<file path="config.mk">
export PLATFORM = ihp-sg13g2
export DESIGN_NAME = mem_port_arbiter
export DESIGN_NICKNAME = d
export VERILOG_FILES = /design/src/rtl/mem_port_arbiter_pkg.sv /design/src/rtl/mem_lat_timer.sv /design/src/rtl/mem_port_arbiter.sv
export SDC_FILE = /design/constraint.sdc
export NUM_CORES = 1
export LEC_CHECK = 0
export BUFFER_PORTS_ARGS = -buffer_cell sg13g2_buf_2
export CAP_MARGIN = 25
export CELL_PAD_IN_SITES_DETAIL_PLACEMENT = 2
export CELL_PAD_IN_SITES_GLOBAL_PLACEMENT = 2
export CORE_MARGIN = 20
export CORE_UTILIZATION = 27
export DETAILED_ROUTE_END_ITERATION = 12
export PLACE_DENSITY = 0.79
export SLEW_MARGIN = 20
export SYNTH_ARGS = -nofsm -noshare
export SYNTH_HDL_FRONTEND = slang
export SYNTH_HIERARCHICAL = 1
export SYNTH_SLANG_ARGS = --single-unit
</file>
<file path="constraint.sdc">
create_clock -name clk -period 1.71 [get_ports clk]
set_input_delay 0.342 -clock clk [delete_from_list [all_inputs] [get_ports clk]]
set_output_delay 0.342 -clock clk [all_outputs]
set_load 0.02 [all_outputs]
</file>
<file path="src/rtl/mem_port_arbiter_pkg.sv">
// rtl/mem_port_arbiter_pkg.sv - shared widths, state and owner encodings for mem_port_arbiter
package mem_port_arbiter_pkg;

  localparam int ISIZE = 32;
  localparam int DSIZE = 32;

  typedef enum logic {
    MA_IDLE   = 1'b0,
    MA_ACCESS = 1'b1
  } ma_state_e;

  typedef enum logic {
    MA_OWN_IF = 1'b0,
    MA_OWN_DM = 1'b1
  } ma_owner_e;

endpackage

</file>
<file path="src/rtl/mem_lat_timer.sv">
// rtl/mem_lat_timer.sv - access cycle counter; done when the count reaches MEM_LAT
module mem_lat_timer #(
  parameter int MEM_LAT = 2
) (
  input  logic       clk,
  input  logic       rst,
  input  logic       start_i,
  input  logic       step_i,
  output logic [3:0] cnt_o,
  output logic       done_o
);

  logic [3:0] cnt_q;
  logic [3:0] cnt_d;

  always_comb begin
    cnt_d = cnt_q;
    if (start_i) begin
      cnt_d = 4'd0;
    end else if (step_i) begin
      cnt_d = cnt_q + 4'd1;
    end
  end

  always_ff @(posedge clk or negedge rst) begin
    if (!rst) begin
      cnt_q <= 4'd0;
    end else begin
      cnt_q <= cnt_d;
    end
  end

  assign cnt_o  = cnt_q;
  assign done_o = (cnt_q == MEM_LAT[3:0]);

endmodule

</file>
<file path="src/rtl/mem_port_arbiter.sv">
// rtl/mem_port_arbiter.sv - shares one single-port memory between fetch (IF) and data (DM) requesters
// Optional IF anti-starvation counter enabled by defining MEMARB_STARVE_EN.
module mem_port_arbiter
  import mem_port_arbiter_pkg::*;
#(
  parameter int MEM_LAT    = 2,
  parameter int STARVE_MAX = 4
) (
  input  logic             clk,
  input  logic             rst,
  input  logic             if_req,
  input  logic [ISIZE-1:0] if_addr,
  output logic             if_ready,
  output logic [DSIZE-1:0] if_rdata,
  input  logic             dm_req,
  input  logic             dm_we,
  input  logic [ISIZE-1:0] dm_addr,
  input  logic [DSIZE-1:0] dm_wdata,
  output logic             dm_ready,
  output logic [DSIZE-1:0] dm_rdata,
  output logic             mem_en,
  output logic             mem_wen,
  output logic [ISIZE-1:0] mem_addr,
  output logic [DSIZE-1:0] mem_wdata,
  input  logic [DSIZE-1:0] mem_rdata,
  output logic             stall_if,
  output logic             stall_mem,
  output logic             busy
);

  ma_state_e        state_q;
  ma_owner_e        owner_q;
  logic [ISIZE-1:0] addr_q;
  logic             we_q;
  logic [DSIZE-1:0] wdata_q;
  logic [3:0]       cnt;
  logic             cnt_done;
  logic             in_access;
  logic             first_beat;
  logic             done;
  logic             grant_dm;

  assign in_access  = (state_q == MA_ACCESS);
  assign first_beat = in_access && (cnt == 4'd0);
  // Writes finish on the strobe cycle; reads wait out the memory latency.
  assign done       = in_access && (we_q ? (cnt == 4'd0) : cnt_done);

  mem_lat_timer #(
    .MEM_LAT(MEM_LAT)
  ) u_timer (
    .clk    (clk),
    .rst    (rst),
    .start_i(!in_access),
    .step_i (in_access && !done),
    .cnt_o  (cnt),
    .done_o (cnt_done)
  );

`ifdef MEMARB_STARVE_EN
  logic [3:0] starve_q;
  logic [3:0] starve_d;

  assign grant_dm = dm_req && !(if_req && (starve_q == STARVE_MAX[3:0]));

  always_comb begin
    starve_d = starve_q;
    if (!in_access && (if_req || dm_req)) begin
      if (!grant_dm) begin
        starve_d = 4'd0;
      end else if (if_req) begin
        starve_d = starve_q + 4'd1;
      end
    end
  end

  always_ff @(posedge clk or negedge rst) begin
    if (!rst) begin
      starve_q <= 4'd0;
    end else begin
      starve_q <= starve_d;
    end
  end
`else
  assign grant_dm = dm_req;
`endif

  always_ff @(posedge clk or negedge rst) begin
    if (!rst) begin
      state_q <= MA_IDLE;
      owner_q <= MA_OWN_IF;
      addr_q  <= '0;
      we_q    <= 1'b0;
      wdata_q <= '0;
    end else begin
      case (state_q)
        MA_IDLE: begin
          if (if_req || dm_req) begin
            state_q <= MA_ACCESS;
            owner_q <= grant_dm ? MA_OWN_DM : MA_OWN_IF;
            addr_q  <= grant_dm ? dm_addr : if_addr;
            we_q    <= grant_dm && dm_we;
            wdata_q <= dm_wdata;
          end
        end
        default: begin
          if (done) begin
            state_q <= MA_IDLE;
          end
        end
      endcase
    end
  end

  assign mem_en    = first_beat;
  assign mem_wen   = first_beat && we_q;
  assign mem_addr  = addr_q;
  assign mem_wdata = wdata_q;

  assign if_ready  = done && (owner_q == MA_OWN_IF);
  assign dm_ready  = done && (owner_q == MA_OWN_DM);
  assign if_rdata  = if_ready ? mem_rdata : '0;
  assign dm_rdata  = (dm_ready && !we_q) ? mem_rdata : '0;

  assign stall_if  = if_req && !if_ready;
  assign stall_mem = dm_req && !dm_ready;
  assign busy      = in_access;

endmodule

</file>
==> flow_summary.ini, run 1 <==
[outcome]
status = complete, but fails checks
failed_checks = fanout limit, setup timing

[worst_setup_path]
worstSetupPathType = reg2out
cp-start-kind = register
critPathMostFrequentCell = buf_2
r2r_start = u_timer/cnt_o[0]
max_stage_delay_ps = 200
rr_worst_depth = 7
path_cells = buf_1, nor2_1, nand4_1, buf_2, buf_2, a21oi_2, buf_8
worstPathMaxFanout = 8
required_ps = 1370
setup.worst_path.end_class = output pin
critPathArrivalTime_ps = 1500
slowest_stage = dfrbpq_1
critPathLaunch = u_timer/cnt_o[0]

[placed_design]
io_buffers = 267
dp_hpwl_mm = 20.1
gp_congestion = 0.568

[clocking]
clk_pin_slew_ps = 30
hold_buffers = 0
clkLatencyLatePin_ps = 290
cts_buffers = 17
cts-htree-levels = 4
cts_root_buf = buf_8
clockBufferDepth = 2
cts.sinks = 71
cts_tree = done

[timing]
fin_hold_ws_ps = 245
tightest_slew_ps = 262
grt_setup_unrepaired = yes
relSlewSlack = 0.896
drv_fanout = 1
fin_skew_ps = 6.89
hold_violations = 0
finalCritPeriodShare = 1.08
finalCriticalPeriod_ps = 1840
fmax_mhz = 542
slew_viol_final = 0
fin_ws_ps = -134
finalSetupTns_ps = -4170
setup_viol = 54

[die]
dieArea_um2 = 39500
coreArea_um2 = 24500
taps = 0
rows = 41
die_h_um = 199
die_x_um = 199
start_util = 0.278
io_pins = 268

[pwr]
powerDensity_nw_per_um2 = 814
combPwrFrac = 0.383
seqPwrFrac = 0.399
p_clk_frac = 0.218
p_switching_mw = 2.69
irDropWorstVdd_mv = 13.8
leakage_nw = 925
power.share.switching = 0.293
internal-power_mw = 6.50

[logic_synthesis]
netlist_area_um2 = 6810
synth_seq_cells = 71
syn_inst = 329
ys_seq_area_frac = 0.510
yosys.cell_types.count = 24
yosysWarnings = 4
avgSynthCellArea_um2 = 20.7
syn-num-nets = 462

[hold_path]
holdPathStages = 2
min_from = dm_wdata[7]
holdCritPathClass = in2reg

[finish]
synthToLayoutAreaGrowth_pct = 65.7
diodes = 0
fin_nets = 789
layout-drive-gt1-share = 0.567

[detailed_routing]
drtPass1Iterations = 4
metal2_length_mm = 16.2
wl_per_cell_um = 39.4
drt_iter0_drc = 148
route.metal3.wl_mm = 9.50
wirelength_mm = 26.1
drc = 0
dr_wl_metal4_um = 427
via_per_inst = 5.63
drtAntennaViolNets = 0
via_count = 3736

[global_route]
grt_pass1_wl_mm = 33.4
grt_overflow_total = 0
antenna_found_initial = 0
grt_use_total = 0.0780
grt_start_max_net_pins = 17
grt_pass1_vias = 3991

[job]
cap_violations = 0
final cells by class:
cell class / instances / area (um2)
multi-input cells: 193 / 3040
flip-flops and latches: 71 / 3480
fillers: 1541 / 13300
repair buffers: 336 / 3760
inverters: 37 / 207
clock buffers: 17 / 749
clock inverters: 9 / 49.0
per-layer routing:
layer | up-vias | part of all wire | global-route usage
Metal4 | 0 | 0.016 | 0
Metal2 | 1849 | 0.62 | 0.221
Metal3 | 38 | 0.36 | 0.105
Metal5 | - | 0 | 0
Metal1 | 1849 | - | -
through the flow:
step | setup slack, ps | utilization | area, um2 | instances | total power [mW]
final | -134 | 0.460 | 11300 | 663 | 9.19
after global routing | -250 | 0.460 | 11300 | 663 | 9.57
after CTS | -48.8 | 0.423 | 10400 | 656 | 8.86
after detailed placement | -94.7 | 0.374 | 9180 | 618 | 6.64
after global placement | 71.6 | 0.374 | 9180 | 618 | 6.54
after floorplan | 291 | - | 6810 | 329 | 5.49
kinds of logic (layout without fill, tap and decap cells):
| logic type | Yosys count | in the layout | synth area share |
|---|---|---|---|
| flops | 71 | 71 | 0.510 |
| buf+inv | 65 | 399 | 0.0980 |
| mux | 97 | 97 | 0.258 |
| xor+xnor | 4 | 4 | 0.00852 |
| simple gates | 53 | 53 | 0.0719 |
| compound gates | 39 | 39 | 0.0530 |
path summary, 6_finish.rpt:
kind                                    endpoint  slack [ps]
worst max-delay path                if_rdata[15]        -130
worst min-delay path                mem_wdata[7]         250
worst max register to register  u_timer/cnt_o[3]         340
worst min register to register      mem_addr[12]         320
max in group asynchronous          mem_wdata[17]         850
min in group asynchronous          mem_wdata[25]         290
timing repair:
action,in CTS,in global routing
setup buffers,12,9
pin swaps,6,17
resized for setup,47,90
setup endpoints to repair,66,68
endpoints found under the hold margin,0,0
synthesized netlist by cell type:
library cell	instances	area share
nand4_1	2	0.0032
nor2b_1	2	0.0027
nor4_1	1	0.0016
a21o_1	2	0.0037
mux2_1	97	0.26
o21ai_1	3	0.0040
nor2_1	7	0.0075
xnor2_1	2	0.0043
buf_16	4	0.027
nand3_1	1	0.0013
buf_1	7	0.0075
buf_2	9	0.012
buf_8	4	0.014
nand2_1	2	0.0021
and3_1	3	0.0056
and4_1	1	0.0021
inv_1	37	0.030
nand2b_1	1	0.0013
nand3b_1	1	0.0019
dfrbpq_1	71	0.51
buf_4	4	0.0085
nor3_1	32	0.043
xor2_1	2	0.0043
a21oi_1	34	0.045
critical path, delay by kind of cell, from the launching register on:
family | cells | cell delay [ps]
buffers and inverters | 4 | 590
AND/OR/NAND/NOR | 2 | 320
flip-flops | 1 | 200
AO/OA/AOI/OAI | 1 | 100
power by group through the flow:
stage	clock (mW)	sequential [mW]	combinational, mW
floorplan	0	4.05	1.43
detailed placement	0	3.67	2.97
finish	2.01	3.67	3.52
CTS	2.05	3.67	3.14
global placement	0	3.65	2.90
global route	2.11	3.74	3.73
registers in the layout (all words and copies together) (netlist names):
| register | flops |
|---|---|
| we_q | 1 |
| busy | 1 |
| mem_addr | 32 |
| owner_q | 1 |
| u_timer/cnt_o | 4 |
| mem_wdata | 32 |
cell usage in the layout, fill, tap and decap left out, types with 7 or more instances in the layout:
cell | Yosys | layout
buf_2 | 9 | 252
mux2_1 | 97 | 97
dfrbpq_1 | 71 | 70
inv_1 | 37 | 45
buf_1 | 7 | 38
buf_8 | 4 | 36
a21oi_2 | 0 | 30
nor3_2 | 0 | 26
buf_16 | 4 | 23
nor2_1 | 7 | 7
(Power assumes the default switching activity.)
==> run 2, diff against run 1 <==
Settings changed: RECOVER_POWER set to 100.
==> flow_summary.ini, run 2 (same netlist as run 1, synthesis figures left out) <==
[outcome]
status = complete, but fails checks
failed_checks = fanout limit, setup timing

[finish]
layout-drive-gt1-share = 0.462
diodes = 0
final_common_cell = buf_2
final-instance-count-excl-fill = 663
mostFrequentLayoutCells = buf_2 (183), buf_1 (108), mux2_1 (97)
stdcell_area_um2 = 11200
regArea_um2 = 3480
fin_nets = 789
fillers = 1576
final_core_util = 0.454
synthToLayoutAreaGrowth_pct = 63.7
multi_input_area_um2 = 3040

[global_route]
antenna_found_initial = 0
busiest_layer = Metal2
grt_use_metal3 = 0.105
grt_use_total = 0.0780
grt_pass1_wl_mm = 33.4
grtUsagemetal4 = 0
grt_overflow_total = 0
grt_start_max_net_pins = 17
grt_pass1_vias = 3991
use_metal2 = 0.221

[timing]
fmax_mhz = 544
fin_ws_ps = -130
hold_violations = 0
drv_fanout = 1
slew_viol_final = 0
finalCritPeriodShare = 1.08
setup_viol = 54
finalSetupTns_ps = -4040
tightest_slew_ps = 263
fin_hold_ws_ps = 245
fin_skew_ps = 7.23
finalCriticalPeriod_ps = 1840
grt_setup_unrepaired = yes
relSlewSlack = 0.895

[die]
io_pins = 268
start_util = 0.278
taps = 0
dieArea_um2 = 39500
die_x_um = 199
die_h_um = 199
coreArea_um2 = 24500
rows = 41

[placed_design]
dp_hpwl_mm = 20.1
post-place-ws_ps = -94.7
io_buffers = 267
placed_cells = 618
placed_area_um2 = 9180
gp_congestion = 0.568

[pwr]
leakage_nw = 925
seqPwrFrac = 0.405
combPwrFrac = 0.373
p_switching_mw = 2.68
powerDensity_nw_per_um2 = 808
power_mw = 9.02
irDropWorstVdd_mv = 13.9
power.share.switching = 0.297
internal-power_mw = 6.34
p_clk_frac = 0.223

[clocking]
clkLatencyLatePin_ps = 290
cts.sinks = 71
cts_root_buf = buf_8
cts_tree = done
clockBufferDepth = 2
cts-htree-levels = 4
cts_buffers = 17
clk_pin_slew_ps = 30

[detailed_routing]
via_per_inst = 5.67
drtPass1Iterations = 4
drt_iter0_drc = 183
wirelength_mm = 26.0
drc = 0
wl_per_cell_um = 39.3
drtAntennaViolNets = 0
via_count = 3760

[job]
cap_violations = 0

[worst_setup_path]
cp-start-kind = register
rr_endpoint = u_timer/cnt_o[3]
critPathArrivalTime_ps = 1500
worstPathMaxFanout = 8
worstSetupPathType = reg2out
r2r_start = u_timer/cnt_o[0]
critPathLaunch = u_timer/cnt_o[0]
rrSetupSlack_ps = 360
required_ps = 1370
rr_worst_depth = 7
setup.worst_path.end_class = output pin

[hold_path]
min_from = dm_wdata[7]
min_to = mem_wdata[7]
holdPathStages = 2
holdCritPathClass = in2reg
==> run 2: cell count changes in the layout (fill, tap and decap cells not counted) <==
cell and delta:
buf_1 +70, buf_2 -69, buf_4 -1
==> run 2: power groups by stage <==
stage / sequential [mW] / combinational [mW] / clock [mW]
after floorplan: 4.05 / 1.43 / 0
after global routing: 3.73 / 3.57 / 2.11
after CTS: 3.67 / 3.14 / 2.05
after global placement: 3.65 / 2.90 / 0
after detailed placement: 3.67 / 2.97 / 0
final: 3.65 / 3.36 / 2.01
==> run 2: critical path, stage by stage, from the launching register on <==
cell and delay, ps:
dfrbpq_1 190, buf_1 140, nor2_1 160, nand4_1 160, buf_2 180, buf_2 180
a21oi_2 100, buf_8 90
==> run 2: worst max path at each step <==
| stage | endpoint | slack, ps |
|---|---|---|
| 6_report | if_rdata[15] | -130 |
| 2_1_floorplan | if_rdata[10] | 290 |
| 3_5_place_dp | dm_rdata[24] | -90 |
| 5_1_grt | if_rdata[1] | -250 |
| 4_1_cts | if_rdata[27] | -50 |
| 3_3_place_gp | dm_rdata[28] | 70 |
==> run 2: layout make-up <==
class	instances	share of cell area
Clock buffer	17	0.0672
Clock inverter	9	0.00439
Inverter	37	0.0185
Multi-Input combinational cell	193	0.273
Sequential cell	71	0.312
Timing Repair Buffer	336	0.325
==> run 2: per-layer routing <==
layer | vias to the layer above | part of all wire | wire, um
Metal2 | 1872 | 0.62 | 16200
Metal5 | - | 0 | 0
Metal4 | 0 | 0.012 | 308
Metal1 | 1849 | - | -
Metal3 | 39 | 0.36 | 9480
==> run 2: what timing repair did <==
action	CTS	global route
hold buffers	0	0
setup endpoints to repair	66	68
setup buffers	12	9
pin swaps	6	17
gates resized for setup	47	90
==> run 3, diff against run 2 <==
Settings changed: CORE_MARGIN 20 to unset, HOLD_SLACK_MARGIN set to 0.12.
==> flow_summary.ini, run 3 (same netlist as run 1, synthesis figures left out) <==
[outcome]
status = complete, but fails checks
failed_checks = fanout limit, setup timing

[clocking]
clk_pin_slew_ps = 30
hold_buffers = 0
cts.sinks = 71
clockBufferDepth = 2
cts_root_buf = buf_8
clkLatencyLatePin_ps = 290
cts_buffers = 17
cts_tree = done
cts-htree-levels = 4

[detailed_routing]
wl_per_cell_um = 37.8
via_count = 3626
drtPass1Iterations = 4
drc = 0
drtAntennaViolNets = 0
via_per_inst = 5.53
dr_wl_metal4_um = 296
wirelength_mm = 24.8
drt_iter0_drc = 164
metal2_length_mm = 15.6
route.metal3.wl_mm = 8.88

[worst_setup_path]
critPathArrivalTime_ps = 1390
crit_buf_inv = 4
cpLargestDelayFamily = simple AND/OR/NAND/NOR gates
cp-start-kind = register
rrSetupSlack_ps = 430
max_stage_delay_ps = 210
setup.worst_path.end_class = output pin
required_ps = 1370
worstPathMaxFanout = 7
rr_worst_depth = 5
slowest_stage = dfrbpq_2
r2r_start = busy
worstSetupPathType = reg2out
rr_endpoint = mem_addr[31]
path_cells = inv_4, nor4_2, nand3b_1, nand2b_1, buf_8, buf_8, a21oi_2, buf_8
critPathMostFrequentCell = buf_8

[timing]
slew_viol_final = 0
relSlewSlack = 0.897
drv_fanout = 1
hold_violations = 0
tightest_slew_ps = 259
finalCritPeriodShare = 1.01
fin_ws_ps = -23.7
setup_viol = 5
fin_skew_ps = 6.26
grt_setup_unrepaired = yes
fmax_mhz = 577
finalCriticalPeriod_ps = 1730

[placed_design]
gp_congestion = 0.562
placed_area_um2 = 9200
io_buffers = 267
dp_hpwl_mm = 19.9
placed_cells = 623
post-place-ws_ps = 106

[global_route]
antenna_found_initial = 0
grt_use_total = 0.0818
grt_pass1_vias = 3941
grt_start_max_net_pins = 17
grt_overflow_total = 0
grt_pass1_wl_mm = 33.6

[job]
cap_violations = 0

[hold_path]
min_to = mem_wdata[27]
min_from = dm_wdata[27]
holdPathStages = 2
holdCritPathClass = in2reg

[finish]
diodes = 0
layout-drive-gt1-share = 0.424
final_common_cell = buf_2
stdcell_area_um2 = 10500
fin_nets = 782
final-instance-count-excl-fill = 656
mostFrequentLayoutCells = buf_2 (193), buf_1 (110), mux2_1 (97)
fillers = 1614
synthToLayoutAreaGrowth_pct = 54.6

[die]
taps = 0
dieArea_um2 = 37600
io_pins = 268
coreArea_um2 = 24500
start_util = 0.278
die_h_um = 194
rows = 41
die_x_um = 194

[pwr]
leakage_nw = 947
powerDensity_nw_per_um2 = 833
irDropWorstVdd_mv = 9.52
[run 3: cell types whose count changed in the layout (fill, tap and decap cells not counted), sizes merged]
| cell | change |
|---|---|
| buf | -7 |
[run 3: report_power, final]
part	total [mW]	switching, mW	internal (mW)
logic	3.08	1.70	1.37
clock network	2.03	0.619	1.41
registers	3.67	0.295	3.37
total	8.78	2.62	6.16
[run 3: stage by stage]
stage / utilization / hold WS (ps) / total power, mW / TNS (ps)
6_report: 0.429 / 247 / 8.78 / -44.2
4_1_cts: 0.410 / 232 / 8.79 / 0
2_1_floorplan: - / 317 / 5.49 / 0
3_3_place_gp: 0.375 / 310 / 6.53 / 0
3_5_place_dp: 0.375 / 309 / 6.65 / 0
5_1_grt: 0.429 / 214 / 9.19 / -2710
[run 3: worst max path at each step]
| stage | start | cells after the start | endpoint |
|---|---|---|---|
| floorplan | u_timer/cnt_o[1] | 8 | if_rdata[10] |
| global placement | u_timer/cnt_o[1] | 8 | stall_if |
| detailed placement | u_timer/cnt_o[1] | 8 | if_rdata[26] |
| CTS | u_timer/cnt_o[1] | 8 | if_rdata[11] |
| global route | u_timer/cnt_o[1] | 8 | if_rdata[1] |
| finish | u_timer/cnt_o[1] | 8 | if_rdata[1] |
[run 3: area by class of cell]
class / instances / area [um2] / share of cell area
inverters: 37 / 207 / 0.0196
repair buffers: 329 / 3150 / 0.299
clock buffers: 17 / 749 / 0.0711
flip-flops and latches: 71 / 3480 / 0.331
multi-input cells: 193 / 2900 / 0.275
clock inverters: 9 / 49.0 / 0.00465
[run 3: repair_timing]
action | in CTS | in global routing
resized for setup | 20 | 72
setup buffers | 0 | 7
endpoints found under the setup margin | 66 | 64
pin swaps | 2 | 5
[run 3: metal layers]
layer	track usage	part of all wire	vias to the layer above
Metal3	0.108	0.36	35
Metal1	-	-	1844
Metal2	0.233	0.63	1747
Metal4	0	0.012	0
Metal5	0	0	-
